### src/rtl/exec_sequencer_pkg.sv
// exec_sequencer_pkg: shared definitions for the instruction sequencer.
//   seq_state_e     - FSM state encoding. The codes are shown on the LCD.
//   StateW          - width of the exported state code.
//   DefaultStepDiv  - default IDLE cycles per instruction in run mode.
package exec_sequencer_pkg;

    localparam int unsigned StateW         = 3;
    localparam int unsigned DefaultStepDiv = 50_000_000;

    typedef enum logic [StateW-1:0] {
        StIdle   = 3'd0,
        StDecode = 3'd1,
        StExec   = 3'd2,
        StCommit = 3'd3,
        StHalt   = 3'd4,
        StLoad   = 3'd5
    } seq_state_e;

endpackage

### src/rtl/exec_sequencer_if.sv
// exec_sequencer_if: signal bundle between the sequencer and the MIPS top level.
//   Datapath/board -> sequencer: SEQ_run, SEQ_step, SEQ_load, SEQ_pc_val, SEQ_pc_next,
//                                SEQ_eh_flag, SEQ_reg_write_req, SEQ_mem_write_req
//   Sequencer -> datapath/board: SEQ_pc, SEQ_reg_we, SEQ_dmem_we, SEQ_state,
//                                SEQ_halted, SEQ_epc, SEQ_instr_count
// modport master: the datapath/board side. modport slave: the sequencer.
interface exec_sequencer_if #(
    parameter int unsigned PC_W  = 8,
    parameter int unsigned CNT_W = 16
);
    import exec_sequencer_pkg::*;

    logic              SEQ_run;
    logic              SEQ_step;
    logic              SEQ_load;
    logic [PC_W-1:0]   SEQ_pc_val;
    logic [PC_W-1:0]   SEQ_pc_next;
    logic              SEQ_eh_flag;
    logic              SEQ_reg_write_req;
    logic              SEQ_mem_write_req;
    logic [PC_W-1:0]   SEQ_pc;
    logic              SEQ_reg_we;
    logic              SEQ_dmem_we;
    logic [StateW-1:0] SEQ_state;
    logic              SEQ_halted;
    logic [PC_W-1:0]   SEQ_epc;
    logic [CNT_W-1:0]  SEQ_instr_count;

    modport master (
        output SEQ_run, SEQ_step, SEQ_load, SEQ_pc_val, SEQ_pc_next, SEQ_eh_flag,
               SEQ_reg_write_req, SEQ_mem_write_req,
        input  SEQ_pc, SEQ_reg_we, SEQ_dmem_we, SEQ_state, SEQ_halted, SEQ_epc,
               SEQ_instr_count
    );

    modport slave (
        input  SEQ_run, SEQ_step, SEQ_load, SEQ_pc_val, SEQ_pc_next, SEQ_eh_flag,
               SEQ_reg_write_req, SEQ_mem_write_req,
        output SEQ_pc, SEQ_reg_we, SEQ_dmem_we, SEQ_state, SEQ_halted, SEQ_epc,
               SEQ_instr_count
    );

endinterface

### src/rtl/exec_sequencer_step_sync.sv
// exec_sequencer_step_sync: pushbutton conditioner for single-step mode.
//   clk        in  system clock
//   rst        in  synchronous active-high reset
//   step_raw   in  raw pushbutton, asynchronous to clk
//   step_pulse out one-cycle pulse per button press (rising edge)
// A raw rise sampled at edge k appears as step_pulse in the cycle after edge k+1.
module exec_sequencer_step_sync (
    input  logic clk,
    input  logic rst,
    input  logic step_raw,
    output logic step_pulse
);

    logic sync1_q;
    logic sync2_q;
    logic prev_q;

    always_ff @(posedge clk) begin
        if (rst) begin
            sync1_q <= 1'b0;
            sync2_q <= 1'b0;
            prev_q  <= 1'b0;
        end else begin
            sync1_q <= step_raw;
            sync2_q <= sync1_q;
            prev_q  <= sync2_q;
        end
    end

    // Held button stays high in sync2_q and prev_q, so only the first cycle pulses.
    assign step_pulse = sync2_q & ~prev_q;

endmodule

### src/rtl/exec_sequencer.sv
// exec_sequencer: multi-cycle instruction sequencer for the single-cycle MIPS datapath.
// Owns the PC, gates the register-file and DMEM write strobes, and halts on exceptions.
//   SYS_clk  in  system clock, rising edge
//   SYS_rst  in  synchronous active-high reset
//   seq      slave side of exec_sequencer_if (run/step/load controls, next PC,
//            exception flag, write requests in; PC, gated strobes, state, halt,
//            EPC and retired-instruction count out)
// Sequence per instruction: IDLE -> DECODE -> EXEC -> COMMIT -> IDLE.
module exec_sequencer
    import exec_sequencer_pkg::*;
#(
    parameter int unsigned STEP_DIV = DefaultStepDiv,
    parameter int unsigned PC_W     = 8,
    parameter int unsigned CNT_W    = 16
) (
    input  logic            SYS_clk,
    input  logic            SYS_rst,
    exec_sequencer_if.slave seq
);

    localparam int unsigned DivW = (STEP_DIV > 1) ? $clog2(STEP_DIV) : 1;
    localparam logic [DivW-1:0] DivLast = DivW'(STEP_DIV - 1);

    seq_state_e       state_q, state_d;
    logic [DivW-1:0]  div_q, div_d;
    logic [PC_W-1:0]  pc_q, pc_d;
    logic [PC_W-1:0]  epc_q, epc_d;
    logic             halted_q, halted_d;
    logic [CNT_W-1:0] count_q, count_d;

    logic step_pulse;
    logic run_trig;
    logic step_trig;
    logic trigger;
    logic reg_we;
    logic dmem_we;

    exec_sequencer_step_sync u_step_sync (
        .clk        (SYS_clk),
        .rst        (SYS_rst),
        .step_raw   (seq.SEQ_step),
        .step_pulse (step_pulse)
    );

    // Triggers are only acted on in IDLE. Step pulses in run mode are dropped.
    assign run_trig  = seq.SEQ_run && (div_q == DivLast);
    assign step_trig = !seq.SEQ_run && step_pulse;
    assign trigger   = run_trig || step_trig;

    // State register
    always_ff @(posedge SYS_clk) begin
        if (SYS_rst) begin
            state_q <= StIdle;
        end else begin
            state_q <= state_d;
        end
    end

    // Next-state logic
    always_comb begin
        state_d = StIdle;
        case (state_q)
            StIdle: begin
                if (seq.SEQ_load) begin
                    state_d = StLoad;
                end else if (trigger) begin
                    state_d = StDecode;
                end else begin
                    state_d = StIdle;
                end
            end
            StDecode: state_d = seq.SEQ_eh_flag ? StHalt : StExec;
            StExec:   state_d = StCommit;
            StCommit: state_d = StIdle;
            StHalt:   state_d = seq.SEQ_load ? StLoad : StHalt;
            StLoad:   state_d = StIdle;
            default:  state_d = StIdle;
        endcase
    end

    // Output logic: strobes depend on state only, so a reset edge kills them at once.
    always_comb begin
        reg_we  = 1'b0;
        dmem_we = 1'b0;
        if (state_q == StExec) begin
            reg_we  = seq.SEQ_reg_write_req;
            dmem_we = seq.SEQ_mem_write_req;
        end
    end

    // Divider: counts IDLE cycles in run mode, cleared whenever it is not counting.
    always_comb begin
        div_d = '0;
        if (state_q == StIdle && seq.SEQ_run && !trigger && !seq.SEQ_load) begin
            div_d = div_q + DivW'(1);
        end
    end

    // PC, EPC, halt flag and retired-instruction counter
    always_comb begin
        pc_d     = pc_q;
        epc_d    = epc_q;
        halted_d = halted_q;
        count_d  = count_q;
        case (state_q)
            StDecode: begin
                if (seq.SEQ_eh_flag) begin
                    epc_d    = pc_q;
                    halted_d = 1'b1;
                end
            end
            StCommit: begin
                pc_d    = seq.SEQ_pc_next;
                count_d = count_q + CNT_W'(1);
            end
            StLoad: begin
                pc_d     = seq.SEQ_pc_val;
                halted_d = 1'b0;
            end
            default: ;
        endcase
    end

    always_ff @(posedge SYS_clk) begin
        if (SYS_rst) begin
            div_q    <= '0;
            pc_q     <= '0;
            epc_q    <= '0;
            halted_q <= 1'b0;
            count_q  <= '0;
        end else begin
            div_q    <= div_d;
            pc_q     <= pc_d;
            epc_q    <= epc_d;
            halted_q <= halted_d;
            count_q  <= count_d;
        end
    end

    assign seq.SEQ_pc          = pc_q;
    assign seq.SEQ_reg_we      = reg_we;
    assign seq.SEQ_dmem_we     = dmem_we;
    assign seq.SEQ_state       = state_q;
    assign seq.SEQ_halted      = halted_q;
    assign seq.SEQ_epc         = epc_q;
    assign seq.SEQ_instr_count = count_q;

endmodule
### src/flat_wrapper.sv
// flat-port wrapper written by rule: the top's interface ports become plain ports
module exec_sequencer_flat import exec_sequencer_pkg::*;
#(
    parameter int unsigned STEP_DIV = DefaultStepDiv,
    parameter int unsigned PC_W     = 8,
    parameter int unsigned CNT_W    = 16
)
  (SYS_clk, SYS_rst, seq_SEQ_run, seq_SEQ_step, seq_SEQ_load, seq_SEQ_pc_val, seq_SEQ_pc_next, seq_SEQ_eh_flag, seq_SEQ_reg_write_req, seq_SEQ_mem_write_req, seq_SEQ_pc, seq_SEQ_reg_we, seq_SEQ_dmem_we, seq_SEQ_state, seq_SEQ_halted, seq_SEQ_epc, seq_SEQ_instr_count);
  exec_sequencer_if #(.PC_W(PC_W), .CNT_W(CNT_W)) seq_i ();
  input  logic SYS_clk;
  input  logic SYS_rst;
  input wire logic [$bits(seq_i.SEQ_run)-1:0] seq_SEQ_run;
  input wire logic [$bits(seq_i.SEQ_step)-1:0] seq_SEQ_step;
  input wire logic [$bits(seq_i.SEQ_load)-1:0] seq_SEQ_load;
  input wire logic [$bits(seq_i.SEQ_pc_val)-1:0] seq_SEQ_pc_val;
  input wire logic [$bits(seq_i.SEQ_pc_next)-1:0] seq_SEQ_pc_next;
  input wire logic [$bits(seq_i.SEQ_eh_flag)-1:0] seq_SEQ_eh_flag;
  input wire logic [$bits(seq_i.SEQ_reg_write_req)-1:0] seq_SEQ_reg_write_req;
  input wire logic [$bits(seq_i.SEQ_mem_write_req)-1:0] seq_SEQ_mem_write_req;
  output wire logic [$bits(seq_i.SEQ_pc)-1:0] seq_SEQ_pc;
  output wire logic [$bits(seq_i.SEQ_reg_we)-1:0] seq_SEQ_reg_we;
  output wire logic [$bits(seq_i.SEQ_dmem_we)-1:0] seq_SEQ_dmem_we;
  output wire logic [$bits(seq_i.SEQ_state)-1:0] seq_SEQ_state;
  output wire logic [$bits(seq_i.SEQ_halted)-1:0] seq_SEQ_halted;
  output wire logic [$bits(seq_i.SEQ_epc)-1:0] seq_SEQ_epc;
  output wire logic [$bits(seq_i.SEQ_instr_count)-1:0] seq_SEQ_instr_count;
  assign seq_i.SEQ_run = seq_SEQ_run;
  assign seq_i.SEQ_step = seq_SEQ_step;
  assign seq_i.SEQ_load = seq_SEQ_load;
  assign seq_i.SEQ_pc_val = seq_SEQ_pc_val;
  assign seq_i.SEQ_pc_next = seq_SEQ_pc_next;
  assign seq_i.SEQ_eh_flag = seq_SEQ_eh_flag;
  assign seq_i.SEQ_reg_write_req = seq_SEQ_reg_write_req;
  assign seq_i.SEQ_mem_write_req = seq_SEQ_mem_write_req;
  assign seq_SEQ_pc = seq_i.SEQ_pc;
  assign seq_SEQ_reg_we = seq_i.SEQ_reg_we;
  assign seq_SEQ_dmem_we = seq_i.SEQ_dmem_we;
  assign seq_SEQ_state = seq_i.SEQ_state;
  assign seq_SEQ_halted = seq_i.SEQ_halted;
  assign seq_SEQ_epc = seq_i.SEQ_epc;
  assign seq_SEQ_instr_count = seq_i.SEQ_instr_count;
  exec_sequencer #(.STEP_DIV(STEP_DIV), .PC_W(PC_W), .CNT_W(CNT_W)) u_core (.SYS_clk(SYS_clk), .SYS_rst(SYS_rst), .seq(seq_i));
endmodule
### config.mk
export PLATFORM = ihp-sg13g2
export DESIGN_NAME = exec_sequencer_flat
export DESIGN_NICKNAME = d
export VERILOG_FILES = /design/src/rtl/exec_sequencer_pkg.sv /design/src/rtl/exec_sequencer_if.sv /design/src/rtl/exec_sequencer_step_sync.sv /design/src/rtl/exec_sequencer.sv /design/src/flat_wrapper.sv
export SDC_FILE = /design/constraint.sdc
export NUM_CORES = 1
export LEC_CHECK = 0
export ABC_AREA = 1
export BUFFER_PORTS_ARGS = -buffer_cell sg13g2_buf_2
export CAP_MARGIN = 20
export CORE_ASPECT_RATIO = 1.1
export CORE_MARGIN = 24
export CORE_UTILIZATION = 50
export CTS_CLUSTER_DIAMETER = 30
export DETAILED_ROUTE_END_ITERATION = 8
export HOLD_SLACK_MARGIN = 0.1
export PLACE_DENSITY = 0.87
export RECOVER_POWER = 100
export SLEW_MARGIN = 20
export SYNTH_ARGS = -nofsm -noshare
export SYNTH_HDL_FRONTEND = slang
export SYNTH_SLANG_ARGS = --single-unit
### constraint.sdc
create_clock -name SYS_clk -period 1.8 [get_ports SYS_clk]
set_input_delay 0.54 -clock SYS_clk [delete_from_list [all_inputs] [get_ports SYS_clk]]
set_output_delay 0.54 -clock SYS_clk [all_outputs]
set_load 0.01 [all_outputs]
==> impl.org <==
** Yosys
- After synthesis the netlist holds a flip-flop and latch count of 65.
- In the synthesized netlist, the number of instances is 344.
- Main area contributors after synthesis :: sg13g2_dfrbpq_1 (58%), sg13g2_nor3_1 (6.6%), sg13g2_nor2_1 (6.2%)
- The share of synthesized area in the top cell type comes to 58.1%.
- For this run, the number of Yosys warnings is 1.
- The cell area that synthesis handed to floorplanning was 0.00548 mm².
- Sequential cells were found to cover 58.1% of the synthesized design area.
- Of all cell types, the one taking the most synthesized area is sg13g2_dfrbpq_1.
- Syn_area_per_cell :: 15.9 µm²
- The netlist uses 25 different library cells.

** Timing
- In the post-route analysis, the smallest setup slack over all paths is 74.0 ps.
- The number of hold violations in the final report was 0.
- Time the worst path needs with I/O delays and setup :: 1730 ps
- Worst slew margin relative to its limit :: 91.3%
- The final-report max-slew violation count was 0.
- The worst path uses 95.9% of the clock period.
- Fin Hold WS :: 264 ps
- Maximum operating frequency :: 0.579 GHz
- For the final database, setup skew stands at 4.89 ps.
- Number of max-fanout violations in the final report :: 1
- At the pin with the least slew margin, the transition time is 219 ps.
- RSZ-0062 raised after global routing :: yes
- Setup violations remaining at the end of the flow were counted as 0.

** Placement
- Routability-driven placement finished with a final weighted congestion of 0.551.
- Once detailed placement completed, the half-perimeter wirelength came to 8290 µm.
- Once placement finished, the instance area stood at 0.00661 mm².
- Port Buffer Count :: 61
- Timing analysis after detailed placement gives a worst setup slack of -11.3 ps.

** Pwr
- Across the VDD grid, the largest voltage drop is 0.00911 V.
- For this design the ratio of total power to cell area is 466 mW/mm².
- Leakage power :: 0.246 µW

** Drt
- The count of nets left with antenna violations once routing finished came out at 0.
- Vias post-DR :: 2605
- For this block, the routed nets add up to 10400 µm of wire.
- Number of remaining DRC errors :: 0
- After detailed routing, the number of vias per cell comes to 4.93.
- Average wire per cell in the routed design :: 19.7 µm
- Detailed Route Iter0 Violations :: 112
- The pre-antenna-repair detailed-routing pass consisted of 4 iterations.

** Global route
- Overflow left after global routing :: 0
- Number of antenna violations at the first check in global routing :: 0
- Global routing usage summed across all routing layers :: 6.33%
- Entering global routing, the biggest net connects 17 pins.
- Global-route wire length before repair :: 16100 µm
- Vias in the first global route :: 2615

** Clocking
- Inserted Clock Buffers :: 17
- TritonCTS built the clock tree.
- In this run the number of H-tree levels came out at 4.
- Root buf cell :: sg13g2_buf_4
- Clock Tree Buf Depth :: 2
- Clock-pin slew was measured on the worst setup and hold paths at 30 ps.
- Clock latency on the worst-skew pair, taken at its later pin, is 330 ps.
- Clk sink count :: 65

** Min path
- Counting instances, the worst hold path has a depth of 1.
- Worst hold path class :: flip-flop to flip-flop

** Worst setup path
- Worst Path Required :: 2010 ps
- Cells on worst reg2reg path :: 12
- STA classifies the critical path startpoint as a flip-flop.
- The critical path starts at u_core.div_q[0].
- Critical Path End Type :: flip-flop
- Maximum fanout encountered on the critical timing path :: 5
- Crit Reg-Reg Startpoint :: u_core.div_q[0]
- Kind of critical path :: flip-flop to flip-flop
- Worst Path Arrival :: 1940 ps
- The worst register-to-register path ends at u_core.div_q[25].
- In this run the register-to-register setup slack is 70 ps.
- Worst Setup EP :: u_core.div_q[25]

** Die
- The floorplan has 28 rows.
- The floorplan step defined a die boundary enclosing 0.0233 mm².
- The design received a total of 0 well taps at floorplan.
- In this run the horizontal extent of the chip is 148 µm.
- Total I/O pin count :: 62
- Height of the chip :: 158 µm
- Area inside the core boundary :: 0.0106 mm²
- Starting density of the core :: 51.9%

** Outcome
- The flow ran to the end, but the final reports show violations.
- The final reports fail on fanout limit.

** Layout
- After routing the design area is 0.00712 mm².
- Fill cells in the final layout number 542.
- Count of inserted antenna diode cells :: 0
- Post-layout net count :: 539
- Share of post-route cells with drive strength above 1 :: 12.7%
- From synthesis to final layout, the design area changed by 29.9%.

** Flow run
- Across the run, the number of max-cap violations was 0.
-- area by class of cell --
type                            instances  area [µm²]  area share [%]
Multi-Input combinational cell        223        1980            27.7
Clock buffer                           17         392            5.50
Clock inverter                         15        81.6            1.15
Tie cell                               65         472            6.62
Sequential cell                        65        3190            44.8
Timing Repair Buffer                   95         738            10.4
Inverter                               48         274            3.85
-- critical path: stages, from the launching register on --
cell,delay [ps]
sg13g2_dfrbpq_2,190
sg13g2_nand2_2,60
sg13g2_nor3_2,110
sg13g2_nand4_1,170
sg13g2_nor3_2,130
sg13g2_nand4_1,170
sg13g2_nor3_2,150
sg13g2_nand4_1,100
sg13g2_buf_2,110
sg13g2_nor3_2,180
sg13g2_nand2_2,110
sg13g2_nand2b_2,40
sg13g2_nor2b_2,90
-- cells in the final DEF, fill, tap and decap left out, drive strengths merged --
| cell | synthesis | routed |
|---|---|---|
| a21oi | 26 | 26 |
| a22oi | 1 | 1 |
| and2 | 2 | 2 |
| and3 | 1 | 1 |
| buf | 7 | 112 |
| dfrbpq | 65 | 65 |
| inv | 48 | 63 |
| nand2 | 38 | 38 |
| nand2b | 17 | 17 |
| nand3 | 14 | 14 |
| nand4 | 4 | 4 |
| nor2 | 48 | 48 |
| nor2b | 13 | 13 |
| nor3 | 44 | 44 |
| nor4 | 2 | 2 |
| o21ai | 13 | 13 |
| tiehi | 1 | 65 |
-- power breakdown --
part           switching, µW  total [µW]  internal (µW)
registers               15.3        2020           2010
logic                    115         181           66.4
clock network            421        1120            694
total                    551        3320           2770
-- worst min-delay path by stage --
stage / startpoint / endpoint / slack [ps]
detailed placement: u_core.u_step_sync.sync1_q / u_core.u_step_sync.sync2_q / 250
CTS: u_core.u_step_sync.sync1_q / u_core.u_step_sync.sync2_q / 270
global route: u_core.div_q[0] / u_core.div_q[0] / 280
floorplan: u_core.u_step_sync.sync1_q / u_core.u_step_sync.sync2_q / 250
finish: u_core.u_step_sync.sync1_q / u_core.u_step_sync.sync2_q / 260
global placement: u_core.u_step_sync.sync1_q / u_core.u_step_sync.sync2_q / 250
-- logic make-up after synthesis --
family                 Yosys count  synth area share [%]
AO/OA/AOI/OAI                   40                  6.65
flip-flops                      65                  58.1
AND/OR/NAND/NOR                183                  29.2
other                            1                 0.132
buffers and inverters           55                  5.96
-- cells in the mapped netlist --
library cell     count
sg13g2_nor3_2        4
sg13g2_and3_1        1
sg13g2_a22oi_1       1
sg13g2_a21oi_1      26
sg13g2_buf_1         7
sg13g2_nand2b_1     16
sg13g2_nand2_2       2
sg13g2_dfrbpq_1     65
sg13g2_nor2b_2       7
sg13g2_nor3_1       40
sg13g2_nand2_1      36
sg13g2_and2_1        2
sg13g2_nand4_1       4
sg13g2_nor2b_1       6
sg13g2_nor2_1       47
sg13g2_o21ai_1      13
sg13g2_nor2_2        1
sg13g2_nand3_1      14
sg13g2_tiehi         1
sg13g2_nor4_1        1
sg13g2_nor4_2        1
sg13g2_inv_1        46
sg13g2_inv_8         1
sg13g2_nand2b_2      1
sg13g2_inv_2         1
-- state kept, by name, indices dropped and copies added, names as in the netlist --
signal	cells
u_core.seq.SEQ_epc	8
u_core.u_step_sync.sync2_q	1
u_core.u_step_sync.prev_q	1
u_core.seq.SEQ_state	3
u_core.div_q	26
u_core.seq.SEQ_halted	1
u_core.seq.SEQ_pc	8
u_core.seq.SEQ_instr_count	16
u_core.u_step_sync.sync1_q	1
-- layer usage --
layer	global-route usage [%]	wire length [µm]	up-vias	part of all wire [%]
Metal3	9.45	4230	38	41
Metal4	0	141	0	1.4
Metal2	16.8	6050	1116	58
Metal5	0	0	-	0
Metal1	-	-	1451	-
-- repair_timing --
action,CTS,global route
pin swaps,3,9
gates resized for setup,0,8
setup buffers,2,11
hold buffers,0,0
endpoints found under the setup margin,4,12
-- per-stage QoR --
step	TNS [ps]	total power (µW)	std cells	utilization, %
4_1_cts	-4.66	3340	517	67.2
5_1_grt	-481	3440	528	67.4
2_1_floorplan	0	2150	408	-
6_report	0	3320	528	67.4
3_5_place_dp	-14.4	2230	483	62.5
3_3_place_gp	0	2220	483	62.5
No activity file was read; power rests on OpenSTA's default activity.
